`config.mk`:
```
export PLATFORM = asap7
export DESIGN_NAME = booth_csa_multiplier
export DESIGN_NICKNAME = d
export VERILOG_FILES = /design/src/rtl/booth_csa_multiplier.sv
export SDC_FILE = /design/constraint.sdc
export NUM_CORES = 1
export LEC_CHECK = 0
export BUFFER_PORTS_ARGS = -buffer_cell BUFx3_ASAP7_75t_R
export CAP_MARGIN = 20
export CELL_PAD_IN_SITES_DETAIL_PLACEMENT = 2
export CELL_PAD_IN_SITES_GLOBAL_PLACEMENT = 2
export CORE_MARGIN = 2.5
export CORE_UTILIZATION = 37
export CORNER = TC
export CTS_CLUSTER_SIZE = 30
export DETAILED_ROUTE_END_ITERATION = 12
export GPL_ROUTABILITY_DRIVEN = 1
export PLACE_DENSITY = 0.86
export SLEW_MARGIN = 5
export SYNTH_ARGS = -nofsm -noshare
export SYNTH_HDL_FRONTEND = slang
export SYNTH_SLANG_ARGS = --single-unit
```
`constraint.sdc`:
```
# times in ps, capacitances in fF
create_clock -name clk -period 870 [get_ports clk]
set_input_delay 43.5 -clock clk [delete_from_list [all_inputs] [get_ports clk]]
set_output_delay 43.5 -clock clk [all_outputs]
set_load 1 [all_outputs]
```
`src/rtl/booth_csa_multiplier.sv`:
```
// Sequential radix-4 Booth signed multiplier: one partial product per cycle folded into
// the accumulator through a 3-input carry-save adder; DATA_WIDTH/2 cycles from start to done.

module csa #(
  parameter int WIDTH = 64
) (
  input  logic [WIDTH-1:0] a,
  input  logic [WIDTH-1:0] b,
  input  logic [WIDTH-1:0] c,
  output logic [WIDTH-1:0] result
);
  logic [WIDTH-1:0] sum;
  logic [WIDTH-1:0] carry;

  assign sum    = a ^ b ^ c;
  assign carry  = (a & b) | (a & c) | (b & c);
  // Carry out of the top bit is dropped; the product is exact modulo 2^WIDTH.
  assign result = sum + (carry << 1);
endmodule

module booth_csa_multiplier #(
  parameter int DATA_WIDTH = 32
) (
  input  logic                  clk,
  input  logic                  clr,
  input  logic                  start,
  input  logic [DATA_WIDTH-1:0] multiplicand,
  input  logic [DATA_WIDTH-1:0] multiplier,
  output logic                  busy,
  output logic                  done,
  output logic [DATA_WIDTH-1:0] product_hi,
  output logic [DATA_WIDTH-1:0] product_lo
);
  localparam int PW    = 2 * DATA_WIDTH;
  localparam int CNT_W = (DATA_WIDTH > 2) ? $clog2(DATA_WIDTH / 2) : 1;

  typedef enum logic [1:0] {IDLE, RUN, DONE} state_t;

  state_t              state, state_nxt;
  logic [DATA_WIDTH-1:0] m_reg, q_reg;
  logic [PW-1:0]       acc;
  logic [CNT_W-1:0]    cnt;
  logic                last;
  logic                accept;

  logic [DATA_WIDTH:0] q_ext;
  logic [CNT_W:0]      shamt;
  logic [2:0]          triplet;
  logic                neg, zero, dbl;
  logic [PW-1:0]       m_ext, mag, y;
  logic [PW-1:0]       csa_b, csa_c, csa_sum;

  assign last   = (cnt == CNT_W'(DATA_WIDTH / 2 - 1));
  assign accept = start && (state != RUN);

  always_comb begin
    state_nxt = state;
    case (state)
      IDLE:    if (start) state_nxt = RUN;
      RUN:     if (last) state_nxt = DONE;
      DONE:    state_nxt = start ? RUN : IDLE;
      default: state_nxt = IDLE;
    endcase
  end

  // Appending a zero below Q supplies the implicit Q[-1] for the first triplet.
  assign q_ext   = {q_reg, 1'b0};
  assign shamt   = {cnt, 1'b0};
  assign triplet = 3'(q_ext >> shamt);

  always_comb begin
    neg  = 1'b0;
    zero = 1'b0;
    dbl  = 1'b0;
    case (triplet)
      3'b000, 3'b111: zero = 1'b1;
      3'b001, 3'b010: ;
      3'b011:         dbl = 1'b1;
      3'b100:         begin neg = 1'b1; dbl = 1'b1; end
      default:        neg = 1'b1;
    endcase
  end

  assign m_ext = {{DATA_WIDTH{m_reg[DATA_WIDTH-1]}}, m_reg};
  assign mag   = dbl ? (m_ext << 1) : m_ext;
  assign y     = mag << shamt;
  // Negative digits are added as ~Y with a +1 injected on the third csa input.
  assign csa_b = zero ? '0 : (neg ? ~y : y);
  assign csa_c = {{(PW-1){1'b0}}, neg};

  csa #(.WIDTH(PW)) u_csa (
    .a      (acc),
    .b      (csa_b),
    .c      (csa_c),
    .result (csa_sum)
  );

  always_ff @(posedge clk) begin
    if (clr) begin
      state      <= IDLE;
      m_reg      <= '0;
      q_reg      <= '0;
      acc        <= '0;
      cnt        <= '0;
      product_hi <= '0;
      product_lo <= '0;
    end else begin
      state <= state_nxt;
      if (accept) begin
        m_reg <= multiplicand;
        q_reg <= multiplier;
        acc   <= '0;
        cnt   <= '0;
      end else if (state == RUN) begin
        acc <= csa_sum;
        if (last) begin
          {product_hi, product_lo} <= csa_sum;
          cnt                      <= '0;
        end else begin
          cnt <= cnt + 1'b1;
        end
      end
    end
  end

  assign busy = (state == RUN);
  assign done = (state == DONE);
endmodule

```
Yosys cells after proc, flatten, opt, wreduce, memory -nomap -nowiden
Cells that the tools add are included.
{"block": "totals", "regBits": 198, "in_bits": 67, "wordCells": 51}
{"block": "op_classes", "addsub": 2, "n_eq_ne": 11, "shifts": 2, "n_mux": 11, "bitwise": 9, "reduce_logical": 9}
{"op": "two-way mux 64 bit", "n": 2}
{"op": "AND 63 x 1 -> 63 bit", "n": 2}
{"op": "OR 63 bit", "n": 2}
{"op": "adder 64 bit", "n": 1}
{"op": "inverter 64 bit", "n": 1}
{"op": "left shift 64 x 5 -> 64 bit", "n": 1}
{"op": "XOR 64 x 1 -> 64 bit", "n": 1}
{"op": "XOR 64 bit", "n": 1}
{"op": "AND 63 bit", "n": 1}
{"op": "right shift 33 x 5 -> 3 bit", "n": 1}
{"op": "two-way mux 32 bit", "n": 1}
{"op": "== test 3 x 2 -> 1 bit (second input constant)", "n": 2}
{"op": "== test 3 bit (second input constant)", "n": 2}
{"op": "one-hot mux 2 bit (3 select lines)", "n": 1}
{"op": "OR reduction 2 bit", "n": 3}
{"op": "OR reduction 5 bit", "n": 1}
{"op": "adder 4 x 1 -> 4 bit (second input constant)", "n": 1}
{"op": "== test 4 bit (second input constant)", "n": 1}
{"op": "two-way mux 1 bit", "n": 4}
{"op": "two-way mux 2 bit", "n": 2}
{"op": "two-way mux 4 bit", "n": 1}
{"op": "inequality test 2 x 1 -> 1 bit (second input constant)", "n": 2}
{"op": "== test 3 x 1 -> 1 bit (second input constant)", "n": 1}
{"op": "zero test 3 bit", "n": 1}
{"op": "other kinds (8)", "n": 8}

Depth between registers and ports, before layout
Gate-level depths: netlist of the first run.
{"block": "logic_depth", "ltp_word": 13, "depth_mapped": 26}

By module
A second synthesis of the first run with hierarchy kept.
{"block": "unflattened", "hier_cells": 2404, "hier_area_um2": 279.411}
{"module": "booth_csa_multiplier", "n_inst": 1, "cells_per_inst": 1554, "area_each_um2": 185.122, "seq_area_each_um2": 57.737}
{"module": "csa", "n_inst": 1, "cells_per_inst": 850, "area_each_um2": 94.289, "seq_area_each_um2": 0.000}

Worst setup path after synthesis of the first run
No wires, ideal clock.
{"block": "synth_timing", "path_type": "register to register", "start": "register cnt[0]", "end": "register product_hi[29]", "setup_ps": 6.4, "arrival_time_ps": 857.1, "t_required_ps": 863.6, "setup_slack_ps": 6.6, "path_stages_with_launch": 27, "period_less_slack_ps": 863.4, "path_cell_list": "DFFHQNx1 > INVx2 > BUFx2 > NAND2x1 > OA211x2 > OR4x1 > NAND3x1 > BUFx2 > BUFx2 > AND2x2 > BUFx2 > BUFx3 > AOI22x1 > XNOR2x2 > NOR2x1 > FAx1 > OA211x2 > OR3x1 > AO211x2 > AO31x2 > OAI21x1 > AO221x1 > AO221x1 > AO31x2 > AOI211x1 > AND3x1 > OR3x1"}
{"block": "synth_between", "elab_chain_cells": 13, "elab_cells_between_ends": 28, "cone_classes": "1 x add/sub; 6 x eq/ne; 2 x shift; 6 x mux; 8 x bitwise; 5 x reduce/logical"}
{"element": "from (decl)", "line": "42", "rtl": "logic [CNT_W-1:0] cnt;"}
{"element": "from (signal assigned)", "line": "120", "rtl": "cnt <= cnt + 1'b1;"}
{"element": "right shift 33 x 5 -> 3 bit", "line": "69", "rtl": "assign triplet = 3'(q_ext >> shamt);"}
{"element": "== test 3 bit / == test 3 x 2 -> 1 bit (equally long branches)", "line": "75", "rtl": "case (triplet)"}
{"element": "OR reduction 2 bit (no source line)"}
{"element": "two-way mux 1 bit", "line": "75"}
{"element": "two-way mux 32 bit", "line": "85", "rtl": "assign mag = dbl ? (m_ext << 1) : m_ext;"}
{"element": "left shift 64 x 5 -> 64 bit", "line": "86", "rtl": "assign y = mag << shamt;"}
{"element": "inverter 64 bit", "line": "88", "rtl": "assign csa_b = zero ? '0 : (neg ? ~y : y);"}
{"element": "two-way mux 64 bit (2 in series)", "line": "88"}
{"element": "AND 63 bit", "line": "16", "rtl": "assign carry = (a & b) | (a & c) | (b & c);"}
{"element": "OR 63 bit (2 in series)", "line": "16"}
{"element": "adder 64 bit", "line": "18", "rtl": "assign result = sum + (carry << 1);"}
{"element": "to (signal assigned)", "line": "117", "rtl": "{product_hi, product_lo} <= csa_sum;"}
{"element": "to (decl)", "line": "31", "rtl": "output logic [DATA_WIDTH-1:0] product_hi,"}
Parallel ways exist; a longest one is shown, timed or not.
A chain may end at the register's enable or synchronous reset.

Final worst setup path of the first run
{"block": "layout_timing", "start": "register cnt[0]", "end": "register product_hi[17]"}
Same word-level chain as after synthesis.

==> results of run 1 <==
==> layer usage <==
metal / vias to the layer above / track usage / wire (um)
M6: 2 / 0.0000448 / 1
M2: 19800 / 0.275 / 5370
M4: 206 / 0.0397 / 1700
M7: - / 0.000369 / 4
M5: 4 / 0.0207 / 271
M3: 2342 / 0.229 / 6580
M1: 12400 / - / -
==> worst reg2reg max path, delay by kind of cell, from the launching register on <==
| family | cells | stage delay, ps |
|---|---|---|
| buffers and inverters | 6 | 163 |
| AO/OA/AOI/OAI | 11 | 293 |
| XOR/XNOR | 1 | 42 |
| AND/OR/NAND/NOR | 8 | 297 |
| flip-flops | 1 | 83 |
==> cells in the final DEF, fill, tap and decap left out, types with 30 or more instances in the layout <==
master	synthesis	final
AND2x2	164	160
XOR2x2	41	41
DFFHQNx1	198	195
AND4x1	73	70
OR3x1	194	192
AO211x2	79	79
AND3x1	179	171
AOI21x1	91	91
AO221x1	35	32
OA31x2	30	30
NOR2x1	101	99
AOI211x1	79	79
AO21x1	261	255
OR2x2	68	67
XNOR2x2	111	111
OA211x2	169	169
BUFx6f	3	32
OAI21x1	73	73
AO31x2	31	31
OR4x1	63	63
OA21x2	178	178
INVx1	205	202
BUFx3	17	368
NOR3x1	33	33
NAND2x1	218	212
BUFx2	223	129
==> repair_timing <==
action	CTS	global route
hold buffers	129	0
cloned	1	1
hold endpoints to repair	66	0
gates resized for setup	27	43
setup buffers	7	35
pin swaps	18	32
endpoints found under the setup margin	45	60
==> area by class of cell <==
class / count / area (um^2)
multi-input cells: 2500 / 290
clock buffers: 20 / 5.83
fillers: 6225 / 569
repair buffers: 544 / 49.6
well taps: 291 / 8.49
clock inverters: 12 / 3.57
flip-flops and latches: 198 / 57.8
inverters: 207 / 9.17
==> kinds of logic (layout without fill, tap and decap cells) <==
group                      Yosys count  in the layout
adders and majority gates           23             23
DFF                                198            198
buffers and inverters              453            783
AOI/OAI and AO/OA                 1162           1162
and+or+nand+nor                   1158           1158
xor gates and xnor gates           157            157
==> worst min-delay path by stage <==
stage	start	to	slack (ps)	cells after the start
4_1_cts	multiplier[21]	q_reg[21]	2	4
2_1_floorplan	acc[19]	acc[19]	56	1
5_1_grt	multiplier[1]	q_reg[1]	8	4
3_3_place_gp	acc[19]	acc[19]	59	1
3_5_place_dp	acc[19]	acc[19]	58	1
6_report	clr	product_hi[23]	12	3
==> synthesized netlist by cell type, types with 91 or more instances <==
cell type / instances / share of area
XNOR2x2: 111 / 0.048
AND3x1: 179 / 0.042
NAND2x1: 218 / 0.051
AOI21x1: 91 / 0.028
OA211x2: 169 / 0.053
OA21x2: 178 / 0.049
BUFx2: 223 / 0.044
NOR2x1: 101 / 0.024
OR3x1: 194 / 0.045
DFFHQNx1: 198 / 0.15
INVx1: 205 / 0.024
AO21x1: 261 / 0.061
AND2x2: 164 / 0.038
==> power by group <==
group	internal [mW]	switching, mW
logic	0.344	0.405
registers	0.289	0.0249
clock network	0.155	0.140
total	0.788	0.570
==> through the flow <==
| step | total power [mW] | util | cell area (um^2) | cells |
|---|---|---|---|---|
| 2_1_floorplan | 0.877 | - | 373 | 3151 |
| 3_3_place_gp | 1.02 | 0.401 | 398 | 3566 |
| 3_5_place_dp | 1.03 | 0.401 | 398 | 3566 |
| 4_1_cts | 1.33 | 0.421 | 418 | 3735 |
| 5_1_grt | 1.39 | 0.427 | 424 | 3772 |
| 6_report | 1.36 | 0.427 | 424 | 3772 |
==> results.cfg, run 1 <==
[status]
outcome = complete, but fails checks
violations = negative setup slack

[floorplanning]
start_util = 0.376
row_count = 116
die_h_um = 36.8
core_um2 = 993
io_pins = 133
dieArea_um2 = 1350
die_x_um = 36.8

[synth]
synth_fa_ha_area_frac = 0.00828
syn_area_per_cell_um2 = 0.118
syn_nets = 3219
ys_async_sr_fraction = 0
synth-simple-area-share = 0.290
synth-seq-cells = 198
synth_cell_types = 49
synthXorXnorAreaFrac = 0.0676
synth_area_um2 = 373
synth_cells = 3151
synthFlopType = DFFHQNx1
synth_comb_area_leader = compound AO/OA/AOI/OAI gates
yosysWarnings = 1
synth-compound-area-share = 0.405
ys_seq_area_frac = 0.155

[place]
dpl.hpwl_mm = 10.4
io_buffers = 132
dp_slack_ps = -6.52
gp_congestion = 0.644

[layout]
n_antenna_cell = 0
largest_reg_flops = 64
layout-drive-gt1-share = 0.449
top_register = acc
areaGrowthSynthToFinish_pct = 13.6
nets = 3536

[timing]
period_needed_ps = 889
setup_violations = 34
finalHoldViolations = 0
period_share = 1.02
max_freq_mhz = 1120
worst_pin_slew_ps = 316
grt_setup_unrepaired = true
finClkSkew_ps = 12.6
layout_setup_ws_ps = -19.3
slew_violations = 0
whs_ps = 11.7
setup_tns_ps = -272
slew_headroom = 0.0127

[clocking]
cts_root_buffer = BUFx8
clkLatencyLatePin_ps = 94
clockBufferDepth = 2
clock-sinks = 198
path_clk_slew_ps = 17
h-tree-depth = 4
cts_buffers = 17
cts_tree = built

[global_route]
grt_use_total = 0.116
overflow = 0
grt_max_degree = 137
grt_pass1_vias = 31100
grt_pass1_wl_mm = 19.5

[min_path]
hold_class = in2reg

[setup_path]
cp-startpoint = cnt[0]
crit_type = reg2reg
endpoint = product_hi[17]
cp_top_family = simple AND/OR/NAND/NOR gates
rr_worst_depth = 26
critPathBufInv = 6
cp_max_fo = 45
cp.depth = 26
slowest_delay_ps = 83
r2r_setup_slack_ps = -19
cpMostUsedCell = BUFx3
start_kind = flip-flop
reg2reg_from = cnt[0]
crit_required_ps = 951
rr_endpoint = product_hi[17]
slowest_stage = DFFHQNx3
end_kind = flip-flop
cp.arrival_ps = 971

[job]
max_cap_violations = 0

[detailed_routing]
drc_errors = 0
avgViaCountPerCell = 9.20
drt-pass1-iter-count = 4
wl_per_cell_um = 3.69
via_count = 34700
wl_mm = 13.9
drtIter0Drc = 974
antenna_left = 0

[power]
power_density_nw_per_um2 = 3200
leakage_nw = 418
irDropWorstVdd_v = 0.00156
No activity file was read; power rests on OpenSTA's default activity.
==> run 2: changes to the inputs <==
- CORE_UTILIZATION: 37 -> 40
- PLACE_DENSITY: 0.86 -> 0.88
- clock period: 870 -> 1105 ps (I/O delays scaled with it)
==> results.cfg, run 2 (synthesis gave the netlist of run 1 again) <==
[layout]
design_area_um2 = 396
mostFrequentLayoutCell = AO21x1
layout-drive-gt1-share = 0.391
final_cell_mix = 261 x AO21x1, 218 x NAND2x1, 202 x INVx1
multi_input_area_um2 = 288
nets = 3262
n_antenna_cell = 0
ff_latch_area_um2 = 57.8
fillCellCount = 5835
top_register = acc
areaGrowthSynthToFinish_pct = 5.97
largest_reg_flops = 64
post-route-util = 0.429

[status]
violations = max-slew violations
outcome = complete, but fails checks

[place]
gp_congestion = 0.630
dpl.hpwl_mm = 9.72
io_buffers = 132
post_dp_cell_area_um2 = 379

[setup_path]
end_kind = flip-flop
start_kind = flip-flop
cp_max_fo = 35
r2r_setup_slack_ps = 53
cp.arrival_ps = 1126
crit_required_ps = 1179
crit_type = reg2reg

[clocking]
path_clk_slew_ps = 19
post_cts_resized = 0
cts_root_buffer = BUFx8
clockBufferDepth = 2
clock-sinks = 198
cts_tree = built
cts_buffers = 17
h-tree-depth = 4
clkLatencyLatePin_ps = 91
cts_setup_buffers = 0

[timing]
whs_ps = 10.6
max_freq_mhz = 950
slew_violations = 16
finalHoldViolations = 0
worst_pin_slew_ps = 324
setup_tns_ps = 0
finClkSkew_ps = 11.5
period_needed_ps = 1052
slew_headroom = -0.0117
period_share = 0.952
grt_setup_unrepaired = false
setup_violations = 0

[floorplanning]
dieArea_um2 = 1260
io_pins = 133
die_x_um = 35.5
row_count = 112
core_um2 = 923
die_h_um = 35.5
start_util = 0.405

[global_route]
grt_pass1_wl_mm = 18.3
grt_use_total = 0.116
overflow = 0
grt_max_degree = 110
grt_pass1_vias = 29100

[power]
irDropWorstVdd_v = 0.00140
total_power_mw = 1.01
power_density_nw_per_um2 = 2560
leakage_nw = 366

[detailed_routing]
drtIter0Drc = 940
wl_mm = 12.8
avgViaCountPerCell = 9.49
wl_per_cell_um = 3.68
drc_errors = 0
antenna_left = 0
via_count = 33100
drt-pass1-iter-count = 4

[job]
max_cap_violations = 0

[min_path]
hold_class = in2reg
## run 2: cell types whose count changed in the layout (fill, tap and decap cells not counted), moves of 5 or more
cell and change:
BUFx12f -5, BUFx2 -33, BUFx3 -205, BUFx10 -7, AO21x1 +6, NAND2x1 +6, AND3x1 +8, AO21x2 -6
BUFx6f -21, NAND2x2 -6
## run 2: final timing paths
kind / start / end / cells past startpoint
max: cnt[2] / product_hi[16] / 21
min: multiplicand[18] / m_reg[18] / 3
max reg2reg: cnt[2] / product_hi[16] / 21
min reg2reg: product_lo[20] / product_lo[20] / 1
## run 2: per-stage QoR
step,cells,setup WS (ps)
CTS,3488,55.0
global placement,3360,93.3
finish,3488,52.6
global route,3488,25.4
floorplan,3151,242
detailed placement,3360,74.6
## run 2: cell type report
class / instances / share of cell area
timing repair buffer: 270 / 0.0578
multi-input combinational: 2500 / 0.727
sequential: 198 / 0.146
tap: 281 / 0.0207
clock buffer: 20 / 0.0161
inverter: 207 / 0.0232
clock inverter: 12 / 0.00855
## run 2: metal layers
layer	routed length, um	GRT usage
M7	10	0.000789
M6	2	0.000144
M5	232	0.0182
M4	1630	0.0401
M3	5950	0.225
M2	5000	0.280
## run 2: repair_timing
action | in CTS | in global routing
endpoints found under the hold margin | 64 | 0
setup endpoints to repair | 0 | 0
hold buffers | 96 | 0
## run 2: worst max-delay path, cell delays in order, from the launching register on
cell	delay, ps
DFFHQNx1	107
INVx1	38
AND2x2	61
AO21x1	39
OR4x1	52
AO221x2	75
OAI21x1	32
BUFx3	65
AOI211x1	48
OA33x2	67
AND4x1	27
OR4x1	51
OA31x2	52
OA21x2	29
OR5x1	59
OR4x1	45
NOR3x1	16
AOI221x1	30
OA21x2	38
OA21x2	29
XNOR2x2	32
AO22x1	24
## run 2: where the power goes
group	internal [mW]	switching, mW
combinational	0.221	0.299
clock	0.134	0.111
sequential	0.227	0.0194
==> run 3: changes to the inputs <==
- ABC_AREA: not set -> 1
- CORE_MARGIN: 2.5 -> 1
- PLACE_DENSITY: 0.88 -> 0.89
==> results.cfg, run 3 <==
[status]
outcome = complete, but fails checks
violations = max-slew violations

[floorplanning]
core_um2 = 1120
io_pins = 133
row_count = 124
dieArea_um2 = 1270
die_x_um = 35.6
die_h_um = 35.6
start_util = 0.402

[place]
io_buffers = 132
dpl.hpwl_mm = 12.1
dp_slack_ps = 85.9
post_dp_cell_area_um2 = 456
dp.cells = 4335
gp_congestion = 0.634

[layout]
fillCellCount = 7276
final_cell_mix = 952 x AOI21x1, 718 x OAI21x1, 514 x INVx1
design_area_um2 = 474
largest_reg_flops = 64
top_register = acc
mostFrequentLayoutCell = AOI21x1
nets = 4231
layout-drive-gt1-share = 0.161
areaGrowthSynthToFinish_pct = 4.90
fin_cells = 4487
n_antenna_cell = 0

[timing]
period_needed_ps = 1073
slew_headroom = -0.527
finClkSkew_ps = 9.73
slew_violations = 104
finalHoldViolations = 0
setup_violations = 0
period_share = 0.971
layout_setup_ws_ps = 31.7
setup_tns_ps = 0
worst_pin_slew_ps = 489
max_freq_mhz = 932
grt_setup_unrepaired = false

[detailed_routing]
antenna_left = 0
drtIter0Drc = 507
via_count = 38300
wl_mm = 15.5
drc_errors = 0
avgViaCountPerCell = 8.54
drt-pass1-iter-count = 4
wl_per_cell_um = 3.44

[global_route]
grt_use_total = 0.145
grt_pass1_vias = 35700
grt_max_degree = 95
grt_pass1_wl_mm = 22.6
overflow = 0

[job]
max_cap_violations = 0

[setup_path]
cp_max_fo = 94
critPathBufInv = 6
cp_top_family = compound AO/OA/AOI/OAI gates
slowest_stage = DFFHQNx3
cpMostUsedCell = OAI21x1
start_kind = flip-flop
slowest_delay_ps = 103
end_kind = flip-flop
crit_type = reg2reg
cp.arrival_ps = 1141
crit_required_ps = 1173

[power]
total_power_mw = 1.01
leakage_nw = 409
power_density_nw_per_um2 = 2130
irDropWorstVdd_v = 0.000876

[clocking]
cts_buffers = 17
cts_root_buffer = BUFx8
path_clk_slew_ps = 18
h-tree-depth = 4
cts_tree = built
clkLatencyLatePin_ps = 91
clockBufferDepth = 2
clock-sinks = 198

[synth]
ys_async_sr_fraction = 0
synth_area_um2 = 452
synth_top_area_share = 0.245
syn_area_per_cell_um2 = 0.111
synth_cells = 4078
syn_nets = 4146
synth.most_common_cell = AOI21x1
synthFlopType = DFFHQNx1
yosysTopAreaCell = AOI21x1
synth_area_leaders = AOI21x1 25%, OAI21x1 19%, DFFHQNx1 13%
synth_cell_types = 36
synth-seq-cells = 198
ys_seq_area_frac = 0.128
yosys-top-cells-count = 952 x AOI21x1, 718 x OAI21x1, 523 x INVx1
yosysWarnings = 1

[min_path]
hold_class = in2reg
==> run 3: changes by cell type in the layout (fill, tap and decap cells not counted), sizes merged, moves of 162 or more <==
| cell | delta |
|---|---|
| OR3 | -192 |
| AND3 | -162 |
| NOR2 | +309 |
| AOI21 | +861 |
| INV | +336 |
| OAI21 | +645 |
==> run 3: timing repair <==
item	CTS	global route
hold buffers	119	0
setup buffers	0	1
endpoints found under the setup margin	0	20
hold endpoints to repair	66	0
gates resized for setup	0	0
==> run 3: cell type report <==
class,instances,area (um^2),share of cell area
clock buffer,19,6.18,0.0130
multi-input combinational,3107,348,0.733
sequential,198,57.9,0.122
tap,311,9.07,0.0191
clock inverter,13,3.67,0.00774
inverter,542,24.3,0.0512
timing repair buffer,297,25.4,0.0536
==> run 3: tightest hold or removal path: stages <==
cell	delay, ps
BUFx2	15
BUFx3	16
OA211x2	30
==> run 3: logic make-up after synthesis <==
group / synth area share
buffers and inverters: 0.103
AO/OA/AOI/OAI: 0.498
adder cells (fa/ha/maj): 0.000451
AND/OR/NAND/NOR: 0.242
XOR/XNOR: 0.0288
flip-flops: 0.128
==> run 3: final timing paths <==
kind / from / end / slack (ps) / depth (start not counted)
min reg2reg: product_lo[2] / product_lo[2] / 53 / 1
max: cnt[0] / acc[53] / 32 / 30
max reg2reg: cnt[0] / acc[53] / 32 / 30
min: multiplier[22] / q_reg[22] / 13 / 3
==> run 3: where the power goes <==
group	switching [mW]	internal [mW]	total, mW
clock network	0.119	0.134	0.253
registers	0.0171	0.226	0.243
logic	0.350	0.165	0.515
==> run 3: per-stage QoR <==
stage | utilization | hold WS [ps]
6_report | 0.422 | 12.6
5_1_grt | 0.422 | 5.67
4_1_cts | 0.422 | 1.93
3_5_place_dp | 0.405 | 53.6
3_3_place_gp | 0.405 | 53.2
2_1_floorplan | - | 51.4
==> run 3: layer usage <==
| layer | GRT usage | up-vias | routed length [um] |
|---|---|---|---|
| M1 | - | 13900 | - |
| M2 | 0.329 | 22100 | 5690 |
| M3 | 0.316 | 2177 | 8040 |
| M4 | 0.0311 | 188 | 1410 |
| M5 | 0.0228 | 0 | 310 |
| M6 | 0 | 0 | 0 |
| M7 | 0 | - | 0 |
